$ cat src/rtl/ext_bus_router.sv
// ext_bus_router: routes one CPU bus master to NUM_CH slave channels chosen by the top address bits.
// Accesses are registered, with a per-access timeout and an error response for unmapped targets.
`default_nettype none

module ext_bus_router #(
   parameter int ADDR_W    = 24,
   parameter int DATA_W    = 16,
   parameter int NUM_CH    = 4,
   parameter int SEL_W     = 3,
   parameter int CH_ADDR_W = 21,
   parameter int TIMEOUT   = 255
) (
   input  logic                     clk,
   input  logic                     rst,
   input  logic [ADDR_W-1:0]        addr_i,
   input  logic [DATA_W-1:0]        wdata_i,
   input  logic                     re_i,
   input  logic                     we_i,
   output logic [DATA_W-1:0]        rdata_o,
   output logic                     needWait_o,
   output logic                     err_o,
   output logic [CH_ADDR_W-1:0]     ch_addr_o,
   output logic [DATA_W-1:0]        ch_wdata_o,
   input  logic [NUM_CH*DATA_W-1:0] ch_rdata_i,
   output logic [NUM_CH-1:0]        ch_re_o,
   output logic [NUM_CH-1:0]        ch_we_o,
   input  logic [NUM_CH-1:0]        ch_needWait_i
);

   localparam int CNT_W = $clog2(TIMEOUT + 1);

   typedef enum logic [1:0] {
      S_IDLE   = 2'd0,
      S_ACCESS = 2'd1,
      S_DONE   = 2'd2
   } state_t;

   state_t                r_state;
   state_t                w_state_nxt;
   logic [SEL_W-1:0]      r_sel;
   logic                  r_wr;
   logic [CNT_W-1:0]      r_cnt;
   logic [CH_ADDR_W-1:0]  r_addr;
   logic [DATA_W-1:0]     r_wdata;
   logic [DATA_W-1:0]     r_rdata;
   logic                  r_err;
   logic [NUM_CH-1:0]     r_re;
   logic [NUM_CH-1:0]     r_we;

   logic                  w_req;
   logic [SEL_W-1:0]      w_sel;
   logic                  w_mapped;
   logic [NUM_CH-1:0]     w_onehot;
   logic                  w_ch_wait;
   logic [DATA_W-1:0]     w_ch_rdata;
   logic                  w_tmo;

   assign w_req      = re_i | we_i;
   assign w_sel      = addr_i[ADDR_W-1 -: SEL_W];
   assign w_mapped   = ({1'b0, w_sel} < (SEL_W+1)'(NUM_CH));
   assign w_tmo      = (r_cnt == CNT_W'(TIMEOUT - 1));
   assign needWait_o = w_req & (r_state != S_DONE);

   always_comb begin
      w_onehot = '0;
      for (int k = 0; k < NUM_CH; k++) begin
         w_onehot[k] = (w_sel == SEL_W'(k));
      end
   end

   // r_sel is always a mapped channel while in ACCESS, so the mux needs no default branch.
   always_comb begin
      w_ch_wait  = 1'b0;
      w_ch_rdata = '0;
      for (int k = 0; k < NUM_CH; k++) begin
         if (r_sel == SEL_W'(k)) begin
            w_ch_wait  = ch_needWait_i[k];
            w_ch_rdata = ch_rdata_i[k*DATA_W +: DATA_W];
         end
      end
   end

   always_ff @(posedge clk or posedge rst) begin
      if (rst) r_state <= S_IDLE;
      else     r_state <= w_state_nxt;
   end

   always_comb begin
      w_state_nxt = r_state;
      case (r_state)
         S_IDLE: begin
            if (w_req) w_state_nxt = w_mapped ? S_ACCESS : S_DONE;
         end
         S_ACCESS: begin
            if (!w_req)                   w_state_nxt = S_IDLE;
            else if (!w_ch_wait || w_tmo) w_state_nxt = S_DONE;
         end
         S_DONE:  w_state_nxt = S_IDLE;
         default: w_state_nxt = S_IDLE;
      endcase
   end

   always_ff @(posedge clk or posedge rst) begin
      if (rst) begin
         r_sel   <= '0;
         r_wr    <= 1'b0;
         r_cnt   <= '0;
         r_addr  <= '0;
         r_wdata <= '0;
         r_rdata <= '0;
         r_err   <= 1'b0;
         r_re    <= '0;
         r_we    <= '0;
      end else begin
         case (r_state)
            S_IDLE: begin
               if (w_req) begin
                  r_sel   <= w_sel;
                  r_wr    <= we_i;
                  r_addr  <= addr_i[CH_ADDR_W-1:0];
                  r_wdata <= wdata_i;
                  r_cnt   <= '0;
                  if (w_mapped) begin
                     r_re <= we_i ? '0 : w_onehot;
                     r_we <= we_i ? w_onehot : '0;
                  end else begin
                     r_err   <= 1'b1;
                     r_rdata <= '1;
                  end
               end
            end
            S_ACCESS: begin
               if (!w_req) begin
                  r_re <= '0;
                  r_we <= '0;
               end else if (!w_ch_wait) begin
                  r_re  <= '0;
                  r_we  <= '0;
                  r_err <= 1'b0;
                  if (!r_wr) r_rdata <= w_ch_rdata;
               end else if (w_tmo) begin
                  r_re    <= '0;
                  r_we    <= '0;
                  r_err   <= 1'b1;
                  r_rdata <= '1;
               end else begin
                  r_cnt <= r_cnt + 1'b1;
               end
            end
            default: begin
               r_re <= '0;
               r_we <= '0;
            end
         endcase
      end
   end

   assign rdata_o    = r_rdata;
   assign err_o      = r_err;
   assign ch_addr_o  = r_addr;
   assign ch_wdata_o = r_wdata;
   assign ch_re_o    = r_re;
   assign ch_we_o    = r_we;

endmodule

`default_nettype wire

$ cat config.mk
export PLATFORM = ihp-sg13g2
export DESIGN_NAME = ext_bus_router
export DESIGN_NICKNAME = d
export VERILOG_FILES = /design/src/rtl/ext_bus_router.sv
export SDC_FILE = /design/constraint.sdc
export NUM_CORES = 1
export LEC_CHECK = 0
export ABC_CLOCK_PERIOD_IN_PS = 2800
export BUFFER_PORTS_ARGS = -buffer_cell sg13g2_buf_2
export CORE_AREA = 22 22 140 143
export CTS_BUF_LIST = sg13g2_buf_16
export CTS_CLUSTER_DIAMETER = 80
export CTS_CLUSTER_SIZE = 7
export DETAILED_ROUTE_END_ITERATION = 6
export DIE_AREA = 0 0 162 165
export PLACE_DENSITY = 0.81
export SYNTH_ARGS = -nofsm -noshare
export SYNTH_HDL_FRONTEND = slang
export SYNTH_SLANG_ARGS = --single-unit
$ cat constraint.sdc
create_clock -name clk -period 2.8 [get_ports clk]
set_clock_uncertainty 0.15 [all_clocks]
set_input_delay 0.56 -clock clk [delete_from_list [all_inputs] [get_ports clk]]
set_output_delay 0.56 -clock clk [all_outputs]
set_load 0.02 [all_outputs]
After elaboration in Yosys (flattened, before gate mapping)
Index checks and enable logic that the tools add are counted.
{"block": "word_totals", "in_bits": 112, "register_bits": 76}
{"block": "classes", "n_eq_ne": 19, "muxes": 42, "bitwise": 2, "n_addsub": 1, "n_reduce_logical": 12, "order_cmp": 1}
{"op": "16-bit 2-to-1 mux", "n": 10}
{"op": "4-bit 2-to-1 mux", "n": 9}
{"op": "8-bit 2-to-1 mux", "n": 4}
{"op": "16-bit one-hot mux with 2 select lines", "n": 1}
{"op": "4-bit one-hot mux with 2 select lines", "n": 2}
{"op": "8-bit one-hot mux with 2 select lines", "n": 1}
{"op": "2-bit inequality test (second input constant)", "n": 7}
{"op": "3-bit by 2-bit == test with 1-bit output (second input constant)", "n": 4}
{"op": "5-bit AND reduction", "n": 2}
{"op": "1-bit 2-to-1 mux", "n": 9}
{"op": "3-bit inequality test (second input constant)", "n": 3}
{"op": "8-bit by 1-bit adder with 8-bit output (second input constant)", "n": 1}
{"op": "8-bit == test (second input constant)", "n": 1}
{"op": "2-bit 2-to-1 mux", "n": 4}
{"op": "3-bit by 1-bit == test with 1-bit output (second input constant)", "n": 2}
{"op": "3-bit logical NOT", "n": 2}
{"op": "6-bit AND reduction", "n": 1}
{"op": "4-bit inequality test (second input constant)", "n": 1}
{"op": "2-bit one-hot mux with 2 select lines", "n": 1}
{"op": "2-bit AND reduction", "n": 2}
{"op": "3-bit less-than comparator (second input constant)", "n": 1}
{"op": "3-bit AND reduction", "n": 1}
{"op": "2-bit by 1-bit == test with 1-bit output (second input constant)", "n": 1}
{"op": "2-bit logical NOT", "n": 1}
{"op": "6 further kinds", "n": 6}

Logic depth before layout (Yosys ltp)
Gate-level depths: netlist of the first run.
{"block": "logic_depth", "word_depth": 10, "mapped_depth": 9, "depth_no_buf": 5}

Worst setup path after synthesis of the first run
Ideal clock, no wire load.
{"block": "synth_path", "kind": "input-to-reg", "startpoint": "in ch_needWait_i[1]", "endpoint": "reg r_rdata[0] (netlist: rdata_o[0])", "setup_time_ns": 0.123, "cell_stages": 8, "setup_slack_ns": 1.254, "t_arrival_ns": 1.273, "cell_sequence": "mux2_1 > a22oi_1 > buf_4 > nand3b_1 > nand3_1 > buf_4 > buf_16 > a21oi_2"}
{"block": "synth_via", "elab_chain_cells": 6, "word_cells_on_any_way": 9, "cone_classes": "eq/ne (2); mux (6); reduce/logical (1)"}
{"item": "from (decl)", "line": "27", "text": "input logic [NUM_CH-1:0] ch_needWait_i"}
{"item": "1-bit 2-to-1 mux (*) (3 in series)", "line": "76", "text": "if (r_sel == SEL_W'(k)) begin"}
{"item": "16-bit 2-to-1 mux", "line": "136", "text": "end else if (!w_ch_wait) begin"}
{"item": "16-bit 2-to-1 mux", "line": "133", "text": "if (!w_req) begin"}
{"item": "16-bit one-hot mux with 2 select lines", "line": "115", "text": "case (r_state)"}
{"item": "to (signal assigned)", "line": "140", "text": "if (!r_wr) r_rdata <= w_ch_rdata;"}
{"item": "to (decl)", "line": "45", "text": "logic [DATA_W-1:0] r_rdata;"}
Every way passes the cells marked *; elsewhere a longest branch is shown, timed or not. The select of a mux whose other input is x is not followed.
A chain may end at the register's enable or synchronous reset.

Worst setup path after layout of the first run
{"block": "layout_path", "startpoint": "in ch_needWait_i[1]", "endpoint": "reg r_rdata[7] (netlist: rdata_o[7])"}
Same word-level chain as after synthesis.

==> reports/qor.yml, run 1 <==
cts:
  postCtsSetupRepairBufs: 0
  cts_resized: 0
  htreeDepth: 4
  cts_tree: "built"
  clkSinkCount: 76
  ctsRootBufferMaster: "buf_16"
  clockBufferDepth: 2
  numCtsBuffers: 17
  clkTransAtPathRegs_ps: 20
  holdBufCountCts: 0
  clock_latency_ps: 210
sta:
  fin_crit_sh_pct: 68.52
  fin_crit_ps: 1919
  drv_fanout: 1
  hold_viol_final: 0
  rsz0062_at_grt: "false"
  fmax_mhz: 521.2
  finalSetupViolCount: 0
  tightestPinTransition_ps: 352.1
  tns_ps: 0
  slew-limit-headroom_pct: 85.96
  slew_violations: 0
  finalWorstSetupSlack_ps: 881.3
run:
  maxCapViolCount: 0
drt:
  drt-pass1-iter-count: 4
  routed_wl_microns: 16020
  drt_iter0_drc: 186
  wire_per_inst_microns: 31.72
  post_drt_via_cell_ratio: 5.905
  ant_nets: 0
  drc: 0
  dr_total_vias: 2982
logic_synthesis:
  yosysUniqueCellTypes: 29
  synth_xor_area_share_pct: 0
  syn_inst: 295
  synth_comb_area_leader: "multiplexers"
  ys_seq_area_share_pct: 55.75
  yosys.area_share.simple_pct: 7.824
  synth_mux_area_share_pct: 21.35
  syn-num-nets: 407
  avgSynthCellArea_sq_um: 22.64
  synth-compound-area-share_pct: 9.371
  yosys_warnings: 1
  netlist_area_sq_um: 6679
  ys_seq_elements: 76
  ys.flop_type: "dfrbpq_1"
final_layout:
  final_cell_mix: "buf_2, dfrbpq_1, mux2_1, a21oi_1, inv_1"
  final_nets: 615
  post-route-util_pct: 65.62
  area_delta_synth_final_pct: 35.40
  mostFrequentLayoutCell: "buf_2"
  n_antenna_cell: 0
  final_layout_size_suffix_gt1_share_pct: 40.59
  layout.cells.non_filler: 505
setup_path:
  crit_arrival_ps: 1850
  worstPathRequired_ps: 2730
  crit_path_frequent_cell: "buf_1"
  crit_start: "ch_needWait_i[1]"
  worstPathCellList: "buf_2, mux2_1, a22oi_1, buf_1, nand3b_1, nand3_1, buf_1, buf_1, a21oi_2"
  path_class: "in2reg"
  crit_path_end_kind: "flip-flop"
  cp-endpoint: "rdata_o[7]$_DFFE_PP0P_"
  cp_slowest_stage_delay_ps: 230
  crit_slowest_cell: "buf_1"
  cp-start-kind: "input pin"
  r2r_cells: 8
  crit_fanout: 8
  r2r-start: "r_sel[1]$_DFFE_PP0P_"
  r2r_slack_ps: 890
  r2r_end: "rdata_o[7]$_DFFE_PP0P_"
grt:
  antenna_found_initial: 0
  grt_overflow: 0
  grt_pass1_vias: 3215
  grt_usage_pct: 7.987
  grt_max_degree: 17
  grt_pass1_wl_microns: 23190
die:
  die_w_microns: 162
  core_area_sq_um: 13780
  initial_core_util_pct: 48.47
  ios: 175
  tapCellCount: 0
  fp.dieArea_sq_um: 26730
  die_h_microns: 165
  rows: 31
placed_design:
  place_inst: 484
  hpwlAfterDp_microns: 13380
  dp_slack_ps: 684.5
  portBuffers: 174
  place_congestion: 0.6251
pwr:
  ir_worst_vdd_mv: 5.051
  p_leak_nw: 372.7
  powerDensity_nw_per_um2: 535.8
min_path:
  hp-class: "reg2reg"
run_status:
  status: "finished with violations"
  violations: "max-fanout violations"
==> cell families after synthesis <==
group / after synthesis
buffers and inverters: 42
multiplexers: 61
AND/OR/NAND/NOR: 56
AO/OA/AOI/OAI: 60
flip-flops: 76
==> final cells by class <==
| class | instances | area (sq um) |
|---|---|---|
| fillers | 649 | 4737 |
| flip-flops and latches | 76 | 3723 |
| multi-input cells | 177 | 2575 |
| repair buffers | 204 | 1805 |
| clock buffers | 17 | 771.1 |
| inverters | 27 | 147.0 |
| clock inverters | 4 | 21.77 |
==> where the power goes <==
part           switching, mW  internal (mW)
sequential             0.170           2.01
clock                  0.347          0.878
combinational          0.708          0.728
total                   1.23           3.62
==> worst min-delay path by stage <==
stage / from / to / slack (ps) / depth (start not counted)
6_report: rdata_o[13]$_DFFE_PP0P_ / rdata_o[13]$_DFFE_PP0P_ / 140 / 2
5_1_grt: rdata_o[13]$_DFFE_PP0P_ / rdata_o[13]$_DFFE_PP0P_ / 150 / 2
4_1_cts: rdata_o[13]$_DFFE_PP0P_ / rdata_o[13]$_DFFE_PP0P_ / 140 / 2
3_5_place_dp: rdata_o[15]$_DFFE_PP0P_ / rdata_o[15]$_DFFE_PP0P_ / 130 / 2
3_3_place_gp: rdata_o[14]$_DFFE_PP0P_ / rdata_o[14]$_DFFE_PP0P_ / 130 / 2
2_1_floorplan: r_cnt[3]$_DFFE_PP0P_ / r_cnt[3]$_DFFE_PP0P_ / 120 / 2
==> critical path, delay by kind of cell <==
| kind | cells | cell delay (ps) |
|---|---|---|
| buffers and inverters | 4 | 650 |
| AO/OA/AOI/OAI | 2 | 250 |
| AND/OR/NAND/NOR | 2 | 290 |
| multiplexers | 1 | 110 |
==> flip-flops by register name, indices dropped and copies added, names as in the netlist, 2 cells and up <==
name	count
rdata_o	16
r_sel	3
ch_we_o	4
r_state	2
r_cnt	8
ch_re_o	4
ch_addr_o	21
ch_wdata_o	16
==> metal layers <==
metal | up-vias | GRT usage (%) | wire length, microns | share of wire (%)
Metal1 | 1550 | - | - | -
Metal2 | 1367 | 21.13 | 8954 | 56
Metal3 | 65 | 11.96 | 6810 | 43
Metal4 | 0 | 0.06981 | 254 | 1.6
Metal5 | - | 0 | 0 | 0
==> through the flow <==
step / cell area (sq um) / hold WS (ps) / total power [mW]
after floorplan: 6679 / 120.0 / 3.165
after global placement: 8250 / 126.7 / 3.598
after detailed placement: 8250 / 128.2 / 3.641
after CTS: 9043 / 138.6 / 4.880
after global routing: 9043 / 148.2 / 5.032
final: 9043 / 142.6 / 4.845
==> cell usage after synthesis, types with 6 or more instances <==
library cell / count / area share, %
mux2_1: 45 / 12
nand3_1: 7 / 0.95
a21oi_1: 33 / 4.5
nor2_1: 12 / 1.3
a21oi_2: 10 / 2.2
nand2_1: 8 / 0.87
buf_2: 6 / 0.82
dfrbpq_1: 76 / 56
inv_1: 27 / 2.2
a21o_1: 6 / 1.1
nor3_1: 6 / 0.82
o21ai_1: 8 / 1.1
mux4_1: 16 / 9.1
(Power assumes the default switching activity.)
==> run 2, diff against run 1 <==
--- a/config.mk
+++ b/config.mk
@@ -5,7 +5,7 @@
 export SDC_FILE = /design/constraint.sdc
 export NUM_CORES = 1
 export LEC_CHECK = 0
-export ABC_CLOCK_PERIOD_IN_PS = 2800
+export ABC_CLOCK_PERIOD_IN_PS = 2000
 export BUFFER_PORTS_ARGS = -buffer_cell sg13g2_buf_2
 export CORE_AREA = 22 22 140 143
 export CTS_BUF_LIST = sg13g2_buf_16
==> constraint.sdc (replaced) <==
create_clock -name clk -period 2 [get_ports clk]
set_clock_uncertainty 0.15 [all_clocks]
set_input_delay 0.4 -clock clk [delete_from_list [all_inputs] [get_ports clk]]
set_output_delay 0.4 -clock clk [all_outputs]
set_load 0.02 [all_outputs]
==> run 2 against run 1 <==
Compared with the run above:
- the flow still finishes with violations (max-fanout violations)
- sequential share of layout area shrank 0.21 points
- non-clock buffer count grew 5
- count of clock-buffer cells in the layout is the same
- via count grew 0.10%
- largest power group unchanged
- cell count grew 0.99%
==> reports/qor.yml, run 2 (synthesis gave the netlist of run 1 again) <==
final_layout:
  mostFrequentLayoutCell: "buf_2"
  final_cell_mix: "buf_2, dfrbpq_1, mux2_1, a21oi_1, inv_1"
  final_layout_size_suffix_gt1_share_pct: 41.18
  largest_reg_flops: 21
  area_delta_synth_final_pct: 36.08
  n_antenna_cell: 0
  post-route-util_pct: 65.95
  final_nets: 620
setup_path:
  path_class: "reg2reg"
  crit_start: "r_sel[0]$_DFFE_PP0P_"
  worstPathRequired_ps: 1940
  crit_path_end_kind: "flip-flop"
  crit_arrival_ps: 1590
  r2r-start: "r_sel[0]$_DFFE_PP0P_"
  crit_fanout: 7
  cp-start-kind: "flip-flop"
cts:
  postCtsSetupRepairBufs: 0
  numCtsBuffers: 17
  clkTransAtPathRegs_ps: 20
  cts_tree: "built"
  cts_resized: 0
  clockBufferDepth: 2
  clkSinkCount: 76
  holdBufCountCts: 0
  htreeDepth: 4
  clock_latency_ps: 210
  ctsRootBufferMaster: "buf_16"
pwr:
  powerDensity_nw_per_um2: 746.7
  ir_worst_vdd_mv: 10.16
  p_leak_nw: 368.8
grt:
  grt_pass1_wl_microns: 23880
  grt_max_degree: 17
  grt_usage_pct: 8.160
  grt_pass1_vias: 3243
  grt_overflow: 0
  antenna_found_initial: 0
sta:
  hold_viol_final: 0
  finalSetupViolCount: 0
  slew-limit-headroom_pct: 86.23
  fmax_mhz: 605.2
  fin_crit_ps: 1652
  tightestPinTransition_ps: 345.2
  rsz0062_at_grt: "false"
  drv_fanout: 1
  fin_crit_sh_pct: 82.62
  tns_ps: 0
  slew_violations: 0
placed_design:
  hpwlAfterDp_microns: 13570
  portBuffers: 174
  place_congestion: 0.6048
drt:
  dr_total_vias: 2985
  drt-pass1-iter-count: 4
  drc: 0
  post_drt_via_cell_ratio: 5.853
  drt_iter0_drc: 129
  wire_per_inst_microns: 31.76
  ant_nets: 0
  routed_wl_microns: 16200
die:
  core_area_sq_um: 13780
  fp.dieArea_sq_um: 26730
  tapCellCount: 0
  ios: 175
  die_h_microns: 165
  initial_core_util_pct: 48.47
  rows: 31
  die_w_microns: 162
min_path:
  hold_start: "rdata_o[11]$_DFFE_PP0P_"
  hp-class: "reg2reg"
run_status:
  status: "finished with violations"
  violations: "max-fanout violations"
run:
  maxCapViolCount: 0
[run 2: cell count changes in the layout (fill, tap and decap cells not counted)]
cell | previous run | this run
buf_1 | 28 | 29
buf_2 | 175 | 179
inv_1 | 31 | 30
inv_2 | 0 | 1
[run 2: power by group]
group	internal (mW)	switching, mW	total [mW]
clock network	1.23	0.479	1.71
registers	2.82	0.226	3.05
logic	1.03	1.00	2.03
total	5.08	1.71	6.79
[run 2: per-layer routing]
metal	wire, microns	global-route usage [%]	vias up	share of wire, %
Metal1	-	-	1569	-
Metal5	0	0	-	0
Metal3	6630	11.92	65	41
Metal2	9087	21.87	1351	56
Metal4	482	0.1920	0	3.0
[run 2: critical path: stages, from the launching register on]
cell and delay (ps):
dfrbpq_1 190, buf_1 220, buf_1 250, buf_1 280
mux4_1 300, a21oi_1 100, a21oi_2 40
[run 2: cell type report]
class,count,area [sq um]
fill,650,4692
sequential,76,3723
clock inverter,4,21.77
multi-input combinational,177,2575
timing repair buffer,209,1849
inverter,27,148.8
clock buffer,17,771.1
[run 2: per-stage QoR]
step	worst slack, ps	cells	power (mW)	instance area [sq um]	hold slack, ps
6_report	347.5	510	6.787	9088	135.7
3_5_place_dp	268.4	489	5.105	8295	129.3
4_1_cts	320.5	510	6.835	9088	139.2
2_1_floorplan	581.4	295	4.426	6681	120.0
3_3_place_gp	301.5	489	5.053	8295	125.9
5_1_grt	222.8	510	7.062	9088	154.8
[run 2: worst paths after layout]
kind / cells past startpoint / slack, ps / to
max reg2reg: 6 / 350 / rdata_o[0]$_DFFE_PP0P_
min reg2reg: 2 / 140 / rdata_o[11]$_DFFE_PP0P_
min in group asynchronous: 2 / 260 / ch_we_o[0]$_DFFE_PP0P_
min: 2 / 140 / rdata_o[11]$_DFFE_PP0P_
max: 6 / 350 / rdata_o[0]$_DFFE_PP0P_
max in group asynchronous: 4 / 940 / r_sel[2]$_DFFE_PP0P_
==> run 3, diff against run 2 <==
==> config.mk (replaced) <==
export PLATFORM = ihp-sg13g2
export DESIGN_NAME = ext_bus_router
export DESIGN_NICKNAME = d
export VERILOG_FILES = /design/src/rtl/ext_bus_router.sv
export SDC_FILE = /design/constraint.sdc
export NUM_CORES = 1
export LEC_CHECK = 0
export ABC_AREA = 1
export ABC_CLOCK_PERIOD_IN_PS = 1600
export BUFFER_PORTS_ARGS = -buffer_cell sg13g2_buf_2
export CORE_AREA = 22 22 141 144
export CTS_BUF_LIST = sg13g2_buf_16
export CTS_CLUSTER_DIAMETER = 80
export CTS_CLUSTER_SIZE = 7
export DETAILED_ROUTE_END_ITERATION = 6
export DIE_AREA = 0 0 163 166
export PLACE_DENSITY = 0.82
export SYNTH_ARGS = -nofsm -noshare
export SYNTH_HDL_FRONTEND = slang
export SYNTH_SLANG_ARGS = --single-unit
==> constraint.sdc (replaced) <==
create_clock -name clk -period 1.6 [get_ports clk]
set_clock_uncertainty 0.15 [all_clocks]
set_input_delay 0.32 -clock clk [delete_from_list [all_inputs] [get_ports clk]]
set_output_delay 0.32 -clock clk [all_outputs]
set_load 0.02 [all_outputs]
==> run 3 against run 2 <==
Compared with the run above:
- the flow still finishes with violations (max-fanout violations)
- count of clock-buffer cells in the layout unchanged
- power increased by 30%
- combinational power increased by 36%
==> reports/qor.yml, run 3 <==
cts:
  clockBufferDepth: 2
  htreeDepth: 4
  cts_tree: "built"
  numCtsBuffers: 17
  holdBufCountCts: 0
  ctsRootBufferMaster: "buf_16"
  clkTransAtPathRegs_ps: 20
  clkSinkCount: 76
  clock_latency_ps: 210
logic_synthesis:
  yosys_warnings: 1
  ys_top_cells_by_area: "dfrbpq_1, mux2_1, nand2_1"
  synth_top_area_cell: "dfrbpq_1"
  ys_seq_elements: 76
  synth_xor_area_share_pct: 0
  syn-num-nets: 500
  synth-compound-area-share_pct: 6.913
  avgSynthCellArea_sq_um: 17.82
  yosys.area_share.simple_pct: 24.54
  syn_inst: 388
  synth_comb_area_leader: "simple AND/OR/NAND/NOR gates"
  netlist_area_sq_um: 6913
  yosys-top-cells-count: "dfrbpq_1, nand2_1, mux2_1"
  ys_seq_area_share_pct: 53.87
  yosysTopAreaCellShare_pct: 53.87
  ys.flop_type: "dfrbpq_1"
  yosysUniqueCellTypes: 27
  synth_most_common_cell: "dfrbpq_1"
  synth_mux_area_share_pct: 9.713
setup_path:
  path_class: "reg2reg"
  worstPathRequired_ps: 1540
  crit_path_end_kind: "flip-flop"
  cp-start-kind: "flip-flop"
  crit_fanout: 8
  crit_arrival_ps: 1380
  r2r_cells: 8
sta:
  tightestPinTransition_ps: 263.0
  tns_ps: 0
  finalSetupViolCount: 0
  hold_viol_final: 0
  slew_violations: 0
  finalWorstSetupSlack_ps: 157.7
  drv_fanout: 1
  slew-limit-headroom_pct: 89.51
  rsz0062_at_grt: "false"
  fin_crit_sh_pct: 90.15
  fmax_mhz: 693.3
  fin_crit_ps: 1442
placed_design:
  dp_slack_ps: 100.5
  hpwlAfterDp_microns: 14380
  place_congestion: 0.6217
  portBuffers: 174
die:
  core_area_sq_um: 14340
  tapCellCount: 0
  initial_core_util_pct: 48.20
  ios: 175
  die_w_microns: 163
  rows: 32
  die_h_microns: 166
  fp.dieArea_sq_um: 27060
drt:
  drt_iter0_drc: 174
  routed_wl_microns: 17770
  drt-pass1-iter-count: 4
  ant_nets: 0
  post_drt_via_cell_ratio: 5.835
  dr_total_vias: 3571
  wire_per_inst_microns: 29.03
  drc: 0
pwr:
  powerDensity_nw_per_um2: 934.1
  pwr-share-comb_pct: 31.3
  p_seq_share_pct: 44.3
  ir_worst_vdd_mv: 9.710
  p_sw_mw: 2.475
  swShare_pct: 27.97
  p_leak_nw: 383.4
  p_int_mw: 6.373
  clkPwrFrac_pct: 24.4
final_layout:
  largest_reg_flops: 21
  n_antenna_cell: 0
  final_cell_mix: "buf_2, dfrbpq_1, nand2_1, buf_1, mux2_1"
  mostFrequentLayoutCell: "buf_2"
  final_layout_size_suffix_gt1_share_pct: 39.22
  area_delta_synth_final_pct: 37.03
  final_nets: 722
min_path:
  hold_depth: 2
  hp-class: "reg2reg"
grt:
  grt_max_degree: 17
  antenna_found_initial: 0
  grt_pass1_wl_microns: 26310
  grt_usage_pct: 8.725
  grt_pass1_vias: 3677
  grt_overflow: 0
run_status:
  violations: "max-fanout violations"
  status: "finished with violations"
run:
  maxCapViolCount: 0
run 3: layout make-up:
cell class / instances / area [sq um]
Timing Repair Buffer: 221 / 1983
Multi-Input combinational cell: 274 / 2847
Sequential cell: 76 / 3723
Clock inverter: 4 / 21.77
Fill cell: 677 / 4868
Clock buffer: 17 / 771.1
Inverter: 20 / 127.0
run 3: timing repair:
| action | CTS | global route |
|---|---|---|
| setup buffers | 0 | 1 |
| setup endpoints to repair | 0 | 7 |
| resized for setup | 0 | 1 |
run 3: power groups by stage:
stage          Clock, mW  Combinational [mW]  Sequential (mW)
6_report            2.16                2.77             3.92
5_1_grt             2.25                3.01             3.98
4_1_cts             2.18                2.78             3.93
3_5_place_dp           0                2.75             3.93
3_3_place_gp           0                2.70             3.90
2_1_floorplan          0                1.35             4.27
run 3: through the flow:
stage	cells	area, sq um	utilization [%]	power, mW	hold WS, ps
after CTS	611	9457	65.94	8.888	125.7
after global routing	612	9473	66.06	9.238	130.1
final	612	9473	66.06	8.848	133.1
after global placement	590	8664	60.41	6.605	130.2
after detailed placement	590	8664	60.41	6.680	129.3
after floorplan	388	6915	-	5.620	126.1
run 3: worst max-delay path: stages (launching register included):
cell	delay, ps
dfrbpq_1	270
inv_4	60
nor3_2	220
buf_1	250
a22oi_1	90
and2_1	100
nand2_1	30
nand3_1	100
nand2_1	50
run 3: cells by family (layout without fill, tap and decap cells):
family	after synthesis	in the layout
mux	37	37
simple gates	191	191
compound gates	46	46
buf+inv	38	262
flops	76	76
run 3: final timing paths:
kind | start | end | slack, ps
worst min-delay path | ch_re_o[0]$_DFFE_PP0P_ | ch_re_o[0]$_DFFE_PP0P_ | 130
max in group asynchronous | rst | rdata_o[15]$_DFFE_PP0P_ | 660
min in group asynchronous | rst | ch_wdata_o[4]$_DFFE_PP0P_ | 230
worst min register to register | ch_re_o[0]$_DFFE_PP0P_ | ch_re_o[0]$_DFFE_PP0P_ | 130
worst max register to register | r_sel[1]$_DFFE_PP0P_ | rdata_o[0]$_DFFE_PP0P_ | 160
worst max-delay path | r_sel[1]$_DFFE_PP0P_ | rdata_o[0]$_DFFE_PP0P_ | 160
run 3: routing by layer:
layer / track usage (%) / wire length, microns
Metal2: 19.89 / 8430
Metal3: 15.37 / 9005
Metal4: 0.06603 / 330
Metal5: 0 / 0
